[config.mk]
export PLATFORM = asap7
export DESIGN_NAME = ultrasonic_ranger
export DESIGN_NICKNAME = d
export VERILOG_FILES = /design/src/rtl/ultrasonic_ranger.sv
export SDC_FILE = /design/constraint.sdc
export NUM_CORES = 1
export LEC_CHECK = 0
export BUFFER_PORTS_ARGS = -buffer_cell BUFx4_ASAP7_75t_R
export CAP_MARGIN = 40
export CORE_MARGIN = 2
export CORE_UTILIZATION = 50
export CORNER = WC
export CTS_CLUSTER_DIAMETER = 30
export DETAILED_ROUTE_END_ITERATION = 10
export PLACE_DENSITY = 0.69
export SKIP_LAST_GASP = 1
export SYNTH_ARGS = -nofsm -noshare
export SYNTH_HDL_FRONTEND = slang
export SYNTH_SLANG_ARGS = --single-unit
export TNS_END_PERCENT = 10
[constraint.sdc]
# times in ps, capacitances in fF
create_clock -name clk -period 1845 [get_ports clk]
set_clock_uncertainty 15 [all_clocks]
set_input_delay 92.25 -clock clk [delete_from_list [all_inputs] [get_ports clk]]
set_output_delay 92.25 -clock clk [all_outputs]
set_load 2 [all_outputs]
[src/rtl/ultrasonic_ranger.sv]
// Ultrasonic ranger: triggers the sensor, times the echo pulse and reports distance in cm.
// The result registers load on the edge that enters DONE, so dist_valid and the new dist_cm/obstacle/timeout appear in the same cycle.
module ultrasonic_ranger #(
  parameter int TRIG_CYCLES    = 500,
  parameter int CYCLES_PER_CM  = 2900,
  parameter int WAIT_TIMEOUT   = 1_500_000,
  parameter int HOLDOFF_CYCLES = 3_000_000
) (
  input  logic       clk,
  input  logic       rst,
  input  logic       ena,
  input  logic       echo,
  input  logic [7:0] threshold,
  output logic       trig,
  output logic [7:0] dist_cm,
  output logic       dist_valid,
  output logic       obstacle,
  output logic       timeout
);

  localparam int TW = (TRIG_CYCLES    > 1) ? $clog2(TRIG_CYCLES)    : 1;
  localparam int WW = (WAIT_TIMEOUT   > 1) ? $clog2(WAIT_TIMEOUT)   : 1;
  localparam int HW = (HOLDOFF_CYCLES > 1) ? $clog2(HOLDOFF_CYCLES) : 1;
  localparam int SW = (CYCLES_PER_CM  > 1) ? $clog2(CYCLES_PER_CM)  : 1;

  localparam logic [TW-1:0] TRIG_LAST = TW'(TRIG_CYCLES - 1);
  localparam logic [WW-1:0] WAIT_LAST = WW'(WAIT_TIMEOUT - 1);
  localparam logic [HW-1:0] HOLD_LAST = HW'(HOLDOFF_CYCLES - 1);
  localparam logic [SW-1:0] SUB_LAST  = SW'(CYCLES_PER_CM - 1);

  typedef enum logic [2:0] {
    IDLE,
    TRIG,
    WAIT_RISE,
    MEASURE,
    DONE,
    HOLDOFF
  } state_t;

  state_t        state;
  state_t        state_nxt;
  logic          echo_m;
  logic          echo_s;
  logic [TW-1:0] trig_cnt;
  logic [WW-1:0] wait_cnt;
  logic [HW-1:0] hold_cnt;
  logic [SW-1:0] sub_cnt;
  logic [7:0]    cm_cnt;

  logic          cnt_en;
  logic [7:0]    res_nxt;
  logic          flag_nxt;
  logic          done_nxt;
  logic          sub_wrap;
  logic [SW-1:0] sub_step;
  logic [7:0]    cm_step;

  assign sub_wrap = (sub_cnt == SUB_LAST);
  assign sub_step = sub_wrap ? '0 : sub_cnt + SW'(1);
  assign cm_step  = sub_wrap ? cm_cnt + 8'd1 : cm_cnt;
  assign done_nxt = (state_nxt == DONE);

  always_ff @(posedge clk) begin
    if (rst) begin
      state  <= IDLE;
      echo_m <= 1'b0;
      echo_s <= 1'b0;
    end else begin
      state  <= state_nxt;
      echo_m <= echo;
      echo_s <= echo_m;
    end
  end

  // The WAIT_RISE cycle that sees echo_s high is counted too, so every high cycle contributes.
  always_comb begin
    state_nxt = state;
    cnt_en    = 1'b0;
    res_nxt   = cm_cnt;
    flag_nxt  = 1'b0;
    case (state)
      IDLE: begin
        if (ena) state_nxt = TRIG;
      end
      TRIG: begin
        if (trig_cnt == TRIG_LAST) state_nxt = WAIT_RISE;
      end
      WAIT_RISE: begin
        if (echo_s) begin
          state_nxt = MEASURE;
          cnt_en    = 1'b1;
        end else if (wait_cnt == WAIT_LAST) begin
          state_nxt = DONE;
          res_nxt   = 8'd255;
          flag_nxt  = 1'b1;
        end
      end
      MEASURE: begin
        if (!echo_s) begin
          state_nxt = DONE;
        end else begin
          cnt_en = 1'b1;
          if (sub_wrap && cm_cnt == 8'd254) begin
            state_nxt = DONE;
            res_nxt   = 8'd255;
            flag_nxt  = 1'b1;
          end
        end
      end
      DONE: begin
        state_nxt = HOLDOFF;
      end
      HOLDOFF: begin
        if (hold_cnt == HOLD_LAST) state_nxt = IDLE;
      end
      default: begin
        state_nxt = IDLE;
      end
    endcase
  end

  // Phase counters clear whenever their state is left, so none of them ever wraps.
  always_ff @(posedge clk) begin
    if (rst) begin
      trig_cnt <= '0;
      wait_cnt <= '0;
      hold_cnt <= '0;
      sub_cnt  <= '0;
      cm_cnt   <= '0;
    end else begin
      trig_cnt <= (state == TRIG && trig_cnt != TRIG_LAST) ? trig_cnt + TW'(1) : '0;
      wait_cnt <= (state == WAIT_RISE && wait_cnt != WAIT_LAST) ? wait_cnt + WW'(1) : '0;
      hold_cnt <= (state == HOLDOFF && hold_cnt != HOLD_LAST) ? hold_cnt + HW'(1) : '0;
      if (cnt_en) begin
        sub_cnt <= sub_step;
        cm_cnt  <= cm_step;
      end else if (state != MEASURE) begin
        sub_cnt <= '0;
        cm_cnt  <= '0;
      end
    end
  end

  always_ff @(posedge clk) begin
    if (rst) begin
      trig       <= 1'b0;
      dist_cm    <= 8'd0;
      dist_valid <= 1'b0;
      obstacle   <= 1'b0;
      timeout    <= 1'b0;
    end else begin
      trig       <= (state_nxt == TRIG);
      dist_valid <= done_nxt;
      if (done_nxt) begin
        dist_cm  <= res_nxt;
        timeout  <= flag_nxt;
        obstacle <= (res_nxt < threshold);
      end
    end
  end

endmodule

Word level (Yosys, flattened, before mapping). Index checks and enable logic that the tools add are counted.

Register bits after elaboration: 89. Word-level logic and storage cells: 76. Output and inout bits: 12. Input bits: 12.

Bitwise logic cells: 3. Magnitude comparators: 1. $add $sub $neg: 5. Mux-type cells: 26. Reductions and logical operators: 11. Equal/unequal tests: 17.

Operators by type and width (count): $mux W8 (7); $mux W12 (3); $add A22 B1 Y22 const B (1); $eq A22 B22 Y1 const B (1); $ne A22 B22 Y1 const B (1); $add A21 B1 Y21 const B (1); $eq A21 B21 Y1 const B (1); $mux W3 (7); $ne A21 B21 Y1 const B (1); $pmux W3 S6 (1); $pmux W8 S2 (1); $add A12 B1 Y12 const B (1); $eq A12 B12 Y1 const B (1); $add A9 B1 Y9 const B (1); $eq A3 B3 Y1 const B (3); $eq A9 B9 Y1 const B (1); $ne A9 B9 Y1 const B (1); $add A8 B1 Y8 const B (1); $eq A8 B8 Y1 const B (1); $lt A8 B8 Y1 (1); $reduce_or A2 Y1 (4); $eq A3 B1 Y1 const B (2); $eq A3 B2 Y1 const B (2); $mux W1 (6); 8 further kinds (13).

Depth between registers and ports, before layout. Gate-level depths: netlist (run 1).

Depth after elaboration: 6. Mapped depth: 10. Mapped depth without buffers: 8.

Least setup slack after synthesis (run 1). Ideal clock, no wire load.

Path type: register to register. Start: register hold_cnt[0]. End: register hold_cnt[21]. Stages on the path, launching flop included: 9. Data required time: 1801.9 ps. Setup time: 28.1 ps. Buffers on the path: 0. Arrival: 635.6 ps. Slack: 1166.2 ps. Period minus slack after synthesis: 678.8 ps. Cells stage by stage: DFFHQNx1 OR5x1 OR5x1 OR5x1 OR5x1 OR3x1 OR3x1 XNOR2x1 AND2x2.

Cells in the longest elaborated chain, start to end: 4. Elaborated cells between the ends (all ways): 5. Classes of those cells: 1 x add/sub; 1 x eq/ne; 1 x bitwise; 2 x reduce/logical.

Ends and longest elaborated chain: start: declaration (RTL line 46) `logic [HW-1:0] hold_cnt;`; start signal: assignment (RTL line 133) `hold_cnt <= (state == HOLDOFF && hold_cnt != HOLD_LAST) ? hold_cnt + HW'(1) : '0;`; parallel branches: the longest is 4 deep, another holds $add A22 B1 Y22.

Several ways; the timed one is not identified. A chain may end at the register's enable or synchronous reset.

Final worst setup path (run 1).
Start: register wait_cnt[0]. End: register wait_cnt[20].

Cells in the longest elaborated chain, start to end: 4. Elaborated cells between the ends (all ways): 5. Classes of those cells: 1 x add/sub; 1 x eq/ne; 1 x bitwise; 2 x reduce/logical.

Ends and longest elaborated chain: start: declaration (RTL line 45) `logic [WW-1:0] wait_cnt;`; start signal: assignment (RTL line 132) `wait_cnt <= (state == WAIT_RISE && wait_cnt != WAIT_LAST) ? wait_cnt + WW'(1) : '0;`; parallel branches: the longest is 4 deep, another holds $add A21 B1 Y21.

Several ways; the timed one is not identified.

==> results.sh, run 1 <==
export IMPL_yosysWarnings=1
export IMPL_reg2reg_to="wait_cnt[20]"
export IMPL_synth_compound_area_frac=0.103
export IMPL_grt_max_degree=23
export IMPL_fmax_ghz=1.40
export IMPL_yosysTopAreaCellShare=0.432
export IMPL_period_share=0.386
export IMPL_rsz0062_at_grt="false"
export IMPL_cts_root_buf="BUFx4"
export IMPL_hold_depth=2
export IMPL_p_leak_uw=0.837
export IMPL_critical_path_class="register to register"
export IMPL_dp_cells=544
export IMPL_synth_adder_area_share=0.00219
export IMPL_tns_ps=0
export IMPL_arrival_ps=771
export IMPL_synth_seq_area_share=0.432
export IMPL_cts_resized=0
export IMPL_cp_max_fo=6
export IMPL_cts_inserted_buffers=9
export IMPL_ant_nets=0
export IMPL_relSlewSlack=0.310
export IMPL_grt_pass1_vias=3639
export IMPL_seqCellArea_um2=26.0
export IMPL_post_drt_wl_per_cell_um=1.70
export IMPL_drc=0
export IMPL_setup_ws_ps=1133
export IMPL_layout_min_cycle_time_ps=712
export IMPL_final_layout_size_suffix_gt1_frac=0.232
export IMPL_p_total_uw=81.8
export IMPL_synth_area_um2=60.0
export IMPL_final_common_cell="DFFHQNx1"
export IMPL_ir_drop_v=0.000691
export IMPL_worst_slew_pin_slew_ps=221
export IMPL_syn_avg_cell_area_um2=0.130
export IMPL_routabilityCongestion=0.530
export IMPL_hold_ws_ps=19.4
export IMPL_rows=39
export IMPL_ys_top_cells_by_area="DFFHQNx1 43%, AND3x1 7.4%, NAND2x1 6.7%"
export IMPL_syn_inst=460
export IMPL_drv_slew=0
export IMPL_layout_nets=489
export IMPL_hp_class="input pin to register"
export IMPL_clockBufferDepth=2
export IMPL_grt_pass1_wl_um=1590
export IMPL_synthDistinctLibCells=27
export IMPL_cp_required_ps=1904
export IMPL_power_density_nw_per_um2=1240
export IMPL_clk_pin_slew_ps=40
export IMPL_setup_viol=0
export IMPL_io_buffers=23
export IMPL_r2r_cells=8
export IMPL_syn_nets=472
export IMPL_hold_viol_final=0
export IMPL_hpwl_um=707
export IMPL_die_w_um=15.0
export IMPL_cts_hold_buf=0
export IMPL_overflow=0
export IMPL_synthXorXnorAreaFrac=0.0483
export IMPL_finalWirelength_um=951
export IMPL_cp_end_kind="register"
export IMPL_synthSimpleGateAreaFrac=0.360
export IMPL_tritoncts="done"
export IMPL_postCtsSetupRepairBufs=0
export IMPL_min_from="echo"
export IMPL_clock_sinks=89
export IMPL_synth_seq_cells=89
export IMPL_multi_input_area_um2=30.9
export IMPL_r2r_start="wait_cnt[0]"
export IMPL_first_iter_violations=84
export IMPL_initial_core_util=0.525
export IMPL_final_cell_mix="89 x DFFHQNx1, 51 x AND3x1, 46 x NAND2x1, 45 x INVx1, 40 x OR3x1"
export IMPL_insertion_delay_ps=95
export IMPL_htree_levels=3
export IMPL_vias=3889
export IMPL_worst_hold_path_endpoint="echo_m"
export IMPL_num_antenna_cells=0
export IMPL_grt_use_total=0.0525
export IMPL_yosysTopAreaCell="DFFHQNx1"
export IMPL_place_ws_ps=1140
export IMPL_r2r_slack_ps=1133
export IMPL_drt_vias_per_instance=6.94
export IMPL_cap_violations=0
export IMPL_instances_no_fill=560
export IMPL_status="completed"
export IMPL_cp_start_kind="register"
export IMPL_io_pins=24
export IMPL_fillers=616
export IMPL_dieArea_um2=224
export IMPL_die_h_um=15.0
export IMPL_firstDrtPassIters=4
export IMPL_area_growth_pct=9.57
export IMPL_coreArea_um2=114
export IMPL_synth_comb_area_leader="simple AND/OR/NAND/NOR gates"
worst max-delay path, stage by stage, from the launching register on:
cell	delay, ps
DFFHQNx1	112
OR5x1	97
OR5x1	98
OR5x1	105
OR3x1	68
OR3x1	66
OR3x1	56
XNOR2x2	45
AND2x2	27
state kept, by name (all words and copies together), names as in the netlist, 3 cells and up:
name and cells:
sub_cnt 12, dist_cm 8, state 3, trig_cnt 9
wait_cnt 21, hold_cnt 22, cm_cnt 8
how the worst max path moves through the flow:
stage | slack, ps | cells past startpoint | from | to
3_3_place_gp | 1149 | 8 | wait_cnt[0] | wait_cnt[20]
2_1_floorplan | 1166 | 8 | hold_cnt[0] | hold_cnt[21]
4_1_cts | 1136 | 8 | wait_cnt[0] | wait_cnt[20]
5_1_grt | 1115 | 8 | hold_cnt[0] | hold_cnt[21]
6_report | 1133 | 8 | wait_cnt[0] | wait_cnt[20]
3_5_place_dp | 1140 | 8 | hold_cnt[0] | hold_cnt[21]
where the power goes:
| group | internal [µW] | switching (µW) |
|---|---|---|
| clock network | 19.1 | 14.8 |
| logic | 1.07 | 0.932 |
| registers | 44.8 | 0.230 |
per-stage QoR:
stage | area, µm² | util
3_3_place_gp | 63.4 | 0.555
6_report | 65.8 | 0.575
4_1_cts | 65.8 | 0.575
2_1_floorplan | 60.0 | -
5_1_grt | 65.8 | 0.575
3_5_place_dp | 63.4 | 0.555
area by class of cell:
cell class              count  area share
clock inverters             1     0.00111
clock buffers              15      0.0348
inverters                  45      0.0299
repair buffers             23      0.0357
multi-input cells         309       0.469
well taps                  78      0.0346
flip-flops and latches     89       0.395
cells by family (layout without fill, tap and decap cells):
| group | count (synthesis) | count (layout) |
|---|---|---|
| buffers and inverters | 62 | 84 |
| and+or+nand+nor | 237 | 237 |
| xor gates and xnor gates | 18 | 18 |
| adders and majority gates | 1 | 1 |
| AOI/OAI and AO/OA | 53 | 53 |
| DFF | 89 | 89 |
layer usage:
metal	routed length (µm)	track usage
M7	0	0
M6	0	0
M5	28	0.0198
M4	49	0.0152
M3	468	0.102
M2	405	0.120
cells in the mapped netlist:
cell type and count:
XNOR2x1 1, NAND3x1 1, MAJx2 1, OR5x1 13, OA211x2 3, XOR2x2 14, INVx1 45, OR4x1 17
OAI21x1 15, XNOR2x2 3, AO21x1 9, OR2x2 19, NAND2x1 46, OA21x2 8, AND2x2 24, OA22x2 1
BUFx2 17, NOR2x1 16, AND3x1 51, DFFHQNx1 89, AO32x1 1, AND4x1 8, AOI211x1 2, OR3x1 40
AND5x1 2, AO221x1 9, AOI21x1 5
Note: power is estimated with default switching activity, not from simulation.
==> run 2, diff against run 1 <==
- PLACE_DENSITY: 0.69 -> 0.72
- clock period: 1845 -> 630 ps (I/O delays scaled with it)
==> results.sh, run 2 (synthesis results as in run 1) <==
export IMPL_status="completed"
export IMPL_clock_sinks=89
export IMPL_cts_inserted_buffers=9
export IMPL_io_buffers=23
export IMPL_cp_max_fo=4
export IMPL_critPathTopFamily="simple AND/OR/NAND/NOR gates"
export IMPL_tns_ps=0
export IMPL_drc=0
export IMPL_hold_viol_final=0
export IMPL_fin_area_um2=66.9
export IMPL_wl_m4_um=62
export IMPL_die_w_um=15.0
export IMPL_io_pins=24
export IMPL_cts_root_buf="BUFx4"
export IMPL_die_h_um=15.0
export IMPL_cp_start_kind="register"
export IMPL_tritoncts="done"
export IMPL_drt_vias_per_instance=6.86
export IMPL_rsz0062_at_grt="false"
export IMPL_placed_area_um2=64.6
export IMPL_layout_min_cycle_time_ps=607
export IMPL_layout_nets=511
export IMPL_cap_violations=0
export IMPL_fmax_ghz=1.65
export IMPL_grt_max_degree=23
export IMPL_vias=3983
export IMPL_clockBufferDepth=2
export IMPL_clk_pin_slew_ps=41
export IMPL_worst_slew_pin_slew_ps=225
export IMPL_grt_pass1_vias=3610
export IMPL_p_total_uw=224
export IMPL_overflow=0
export IMPL_regMostFlops="hold_cnt"
export IMPL_initial_core_util=0.525
export IMPL_rows=39
export IMPL_dieArea_um2=224
export IMPL_path_cells="OR5x1, OR5x1, OR5x1, OR3x1, OR3x1, OR3x1, XNOR2x2, AND2x2"
export IMPL_path_buf_inv=0
export IMPL_arrival_ps=667
export IMPL_grt_pass1_wl_um=1630
export IMPL_insertion_delay_ps=95
export IMPL_relSlewSlack=0.296
export IMPL_post_drt_wl_per_cell_um=1.67
export IMPL_setup_viol=0
export IMPL_period_share=0.964
export IMPL_wl_m2_um=437
export IMPL_num_antenna_cells=0
export IMPL_first_iter_violations=120
export IMPL_htree_levels=3
export IMPL_hp_class="input pin to register"
export IMPL_area_growth_pct=11.4
export IMPL_slowest_stage="DFFHQNx1"
export IMPL_power_density_nw_per_um2=3340
export IMPL_cpPeakStageDelay_ps=95
export IMPL_firstDrtPassIters=4
export IMPL_r2r_slack_ps=23
export IMPL_finalWirelength_um=972
export IMPL_hpwl_um=713
export IMPL_largest_register_ff_count=22
export IMPL_cp_end_kind="register"
export IMPL_ir_drop_v=0.00211
export IMPL_routabilityCongestion=0.548
export IMPL_final_common_cell="DFFHQNx1"
export IMPL_ant_nets=0
export IMPL_reg_top3="hold_cnt (22), wait_cnt (21), sub_cnt (12)"
export IMPL_cp_required_ps=690
export IMPL_cts_resized=0
export IMPL_critical_path_class="register to register"
export IMPL_final_layout_size_suffix_gt1_frac=0.264
export IMPL_p_leak_uw=0.858
export IMPL_m3WireLength_um=448
export IMPL_drv_slew=0
export IMPL_final_cell_mix="89 x DFFHQNx1, 51 x AND3x1, 46 x NAND2x1, 45 x INVx1, 40 x OR3x1"
export IMPL_grt_use_total=0.0536
export IMPL_coreArea_um2=114
==> run 2: per-stage QoR <==
step / std cells / hold WS [ps] / util / setup WS (ps)
final: 581 / 12.5 / 0.585 / 22.8
after global routing: 581 / 5.38 / 0.585 / 8.41
after CTS: 581 / 8.39 / 0.585 / 25.4
after detailed placement: 561 / 57.7 / 0.566 / 29.5
after global placement: 561 / 56.8 / 0.566 / 37.1
after floorplan: 460 / 26.1 / - / -43.7
==> run 2: layout make-up <==
type / instances / area (µm²)
clock buffer: 12 / 1.63
clock inverter: 3 / 0.248
fill: 596 / 47.4
inverter: 45 / 1.97
multi-input combinational: 309 / 30.9
sequential: 89 / 26.0
tap: 78 / 2.27
timing repair buffer: 45 / 3.95
==> run 2: path summary, 6_finish.rpt <==
| kind | from | end | depth (start not counted) |
|---|---|---|---|
| worst min-delay path | echo | echo_m | 4 |
| worst max register to register | wait_cnt[4] | wait_cnt[20] | 8 |
| worst min register to register | echo_m | echo_s | 1 |
| worst max-delay path | wait_cnt[4] | wait_cnt[20] | 8 |
==> run 2: report_power, final <==
group	total, µW	switching (µW)	internal, µW
Combinational	6.91	2.86	3.45
Clock	84.7	43.8	40.9
Sequential	132	0.655	131
Total	224	47.3	176
==> run 2: timing repair <==
action,CTS,global route
hold endpoints to repair,18,0
hold buffers,5,0
setup buffers,0,0
==> run 2: worst min-delay path, stage by stage <==
cell	delay, ps
BUFx2	23
BUFx4	37
BUFx2	29
AND2x2	27
==> run 2: layer usage <==
layer / GRT usage / part of all wire
M7: 0 / 0
M6: 0 / 0
M2: 0.131 / 0.45
M3: 0.0983 / 0.46
M5: 0.0207 / 0.025
M4: 0.0125 / 0.064
==> run 3, diff against run 2 <==
- PLACE_DENSITY: 0.72 -> 0.69
- clock period: 630 -> 695 ps (I/O delays scaled with it)
==> results.sh, run 3 (synthesis results as in run 1) <==
export IMPL_num_antenna_cells=0
export IMPL_rsz0062_at_grt="false"
export IMPL_path_cells="OR5x1, OR5x1, OR5x1, OR5x1, OR3x1, OR3x1, XNOR2x1, AND2x2"
export IMPL_drt_vias_per_instance=6.81
export IMPL_drc=0
export IMPL_clockBufferDepth=2
export IMPL_setup_viol=0
export IMPL_p_seq_frac=0.626
export IMPL_utilization=0.577
export IMPL_firstDrtPassIters=4
export IMPL_status="completed"
export IMPL_htree_levels=3
export IMPL_hp_class="input pin to register"
export IMPL_worst_slew_pin_slew_ps=222
export IMPL_overflow=0
export IMPL_finalWirelength_um=967
export IMPL_clock_power_share=0.339
export IMPL_ir_drop_v=0.00228
export IMPL_final_layout_size_suffix_gt1_frac=0.253
export IMPL_internal_power_uw=150
export IMPL_r2r_slack_ps=35
export IMPL_dieArea_um2=224
export IMPL_crit_top_cell="OR5x1"
export IMPL_period_share=0.950
export IMPL_p_leak_uw=0.835
export IMPL_tns_ps=0
export IMPL_die_w_um=15.0
export IMPL_cts_root_buf="BUFx4"
export IMPL_dp_cells=553
export IMPL_r2r_start="hold_cnt[2]"
export IMPL_drv_slew=0
export IMPL_ant_nets=0
export IMPL_seqCellArea_um2=26.0
export IMPL_cts_inserted_buffers=9
export IMPL_cp_end_kind="register"
export IMPL_largest_register_ff_count=22
export IMPL_fillers=623
export IMPL_area_growth_pct=9.89
export IMPL_fmax_ghz=1.51
export IMPL_power_density_nw_per_um2=2900
export IMPL_arrival_ps=718
export IMPL_reg_top3="hold_cnt (22), wait_cnt (21), sub_cnt (12)"
export IMPL_grt_pass1_wl_um=1620
export IMPL_cp_required_ps=753
export IMPL_grt_use_total=0.0536
export IMPL_rows=39
export IMPL_startpoint="hold_cnt[2]"
export IMPL_post_drt_wl_per_cell_um=1.69
export IMPL_hpwl_um=713
export IMPL_cap_violations=0
export IMPL_critical_path_class="register to register"
export IMPL_vias=3903
export IMPL_cp_start_kind="register"
export IMPL_grt_pass1_vias=3666
export IMPL_clk_pin_slew_ps=38
export IMPL_io_buffers=23
export IMPL_instances_no_fill=573
export IMPL_critPathTopFamily="simple AND/OR/NAND/NOR gates"
export IMPL_hold_viol_final=0
export IMPL_initial_core_util=0.525
export IMPL_final_common_cell="DFFHQNx1"
export IMPL_grt_max_degree=23
export IMPL_p_comb_frac=0.035
export IMPL_p_sw_frac=0.209
export IMPL_first_iter_violations=51
export IMPL_relSlewSlack=0.306
export IMPL_layout_min_cycle_time_ps=660
export IMPL_cpPeakStageDelay_ps=98
export IMPL_clock_sinks=89
export IMPL_final_cell_mix="89 x DFFHQNx1, 51 x AND3x1, 46 x NAND2x1, 45 x INVx1, 40 x OR3x1"
export IMPL_regMostFlops="hold_cnt"
export IMPL_coreArea_um2=114
export IMPL_cp_max_fo=4
export IMPL_min_from="echo"
export IMPL_insertion_delay_ps=95
export IMPL_multi_input_area_um2=30.9
export IMPL_routabilityCongestion=0.535
export IMPL_io_pins=24
export IMPL_slowest_stage="DFFHQNx1"
export IMPL_switching_power_uw=40.0
export IMPL_path_buf_inv=0
export IMPL_die_h_um=15.0
export IMPL_layout_nets=503
export IMPL_tritoncts="done"
run 3: cell count changes in the layout (fill, tap and decap cells not counted):
cell / before / now
BUFx4f: 0 / 1
BUFx24: 1 / 0
BUFx2: 23 / 16
INVx5: 1 / 0
run 3: cell type report:
| cell class | count | share of cell area |
|---|---|---|
| Tap cell | 78 | 0.0345 |
| Clock buffer | 13 | 0.0210 |
| Inverter | 45 | 0.0298 |
| Timing Repair Buffer | 37 | 0.0511 |
| Multi-Input combinational cell | 309 | 0.468 |
| Sequential cell | 89 | 0.394 |
| Clock inverter | 2 | 0.00221 |
run 3: per-stage QoR:
step / setup WS [ps] / hold slack (ps) / total power [µW] / instance area, µm²
after detailed placement: 36.0 / 57.0 / 131 / 64.0
after floorplan: 16.2 / 29.4 / 129 / 60.0
after CTS: 32.0 / 11.9 / 193 / 65.9
after global routing: 15.3 / 6.31 / 197 / 65.9
final: 34.8 / 16.2 / 191 / 65.9
after global placement: 48.1 / 57.0 / 131 / 64.0
run 3: worst reg2reg max path: stages, from the launching register on:
cell and delay [ps]:
DFFHQNx1 98, OR5x1 81, OR5x1 92, OR5x1 82, OR5x1 92, OR3x1 67, OR3x1 60, XNOR2x1 20
AND2x2 31
run 3: final timing paths:
kind,end,cells past startpoint
worst max-delay path,hold_cnt[21],8
worst min-delay path,echo_m,4
worst max register to register,hold_cnt[21],8
worst min register to register,echo_s,1
run 3: timing repair:
action | in CTS | in global routing
hold buffers | 5 | 0
resized for setup | 0 | 0
hold endpoints to repair | 11 | 0
setup buffers | 0 | 0
run 3: power groups by stage:
stage          Combinational, µW  Clock [µW]  Sequential (µW)
5_1_grt                     6.98        70.1              120
6_report                    6.70        64.9              120
4_1_cts                     6.71        66.3              120
3_3_place_gp                6.27           0              125
2_1_floorplan               4.18           0              125
3_5_place_dp                6.29           0              125
run 3: routing by layer:
layer	track usage	wire, µm	vias to the layer above	share of wire
M1	-	-	1647	-
M2	0.120	422	2109	0.44
M3	0.103	470	117	0.49
M4	0.0222	47	30	0.049
M5	0.0168	27	0	0.028
M6	0	0	0	0
M7	0	0	-	0
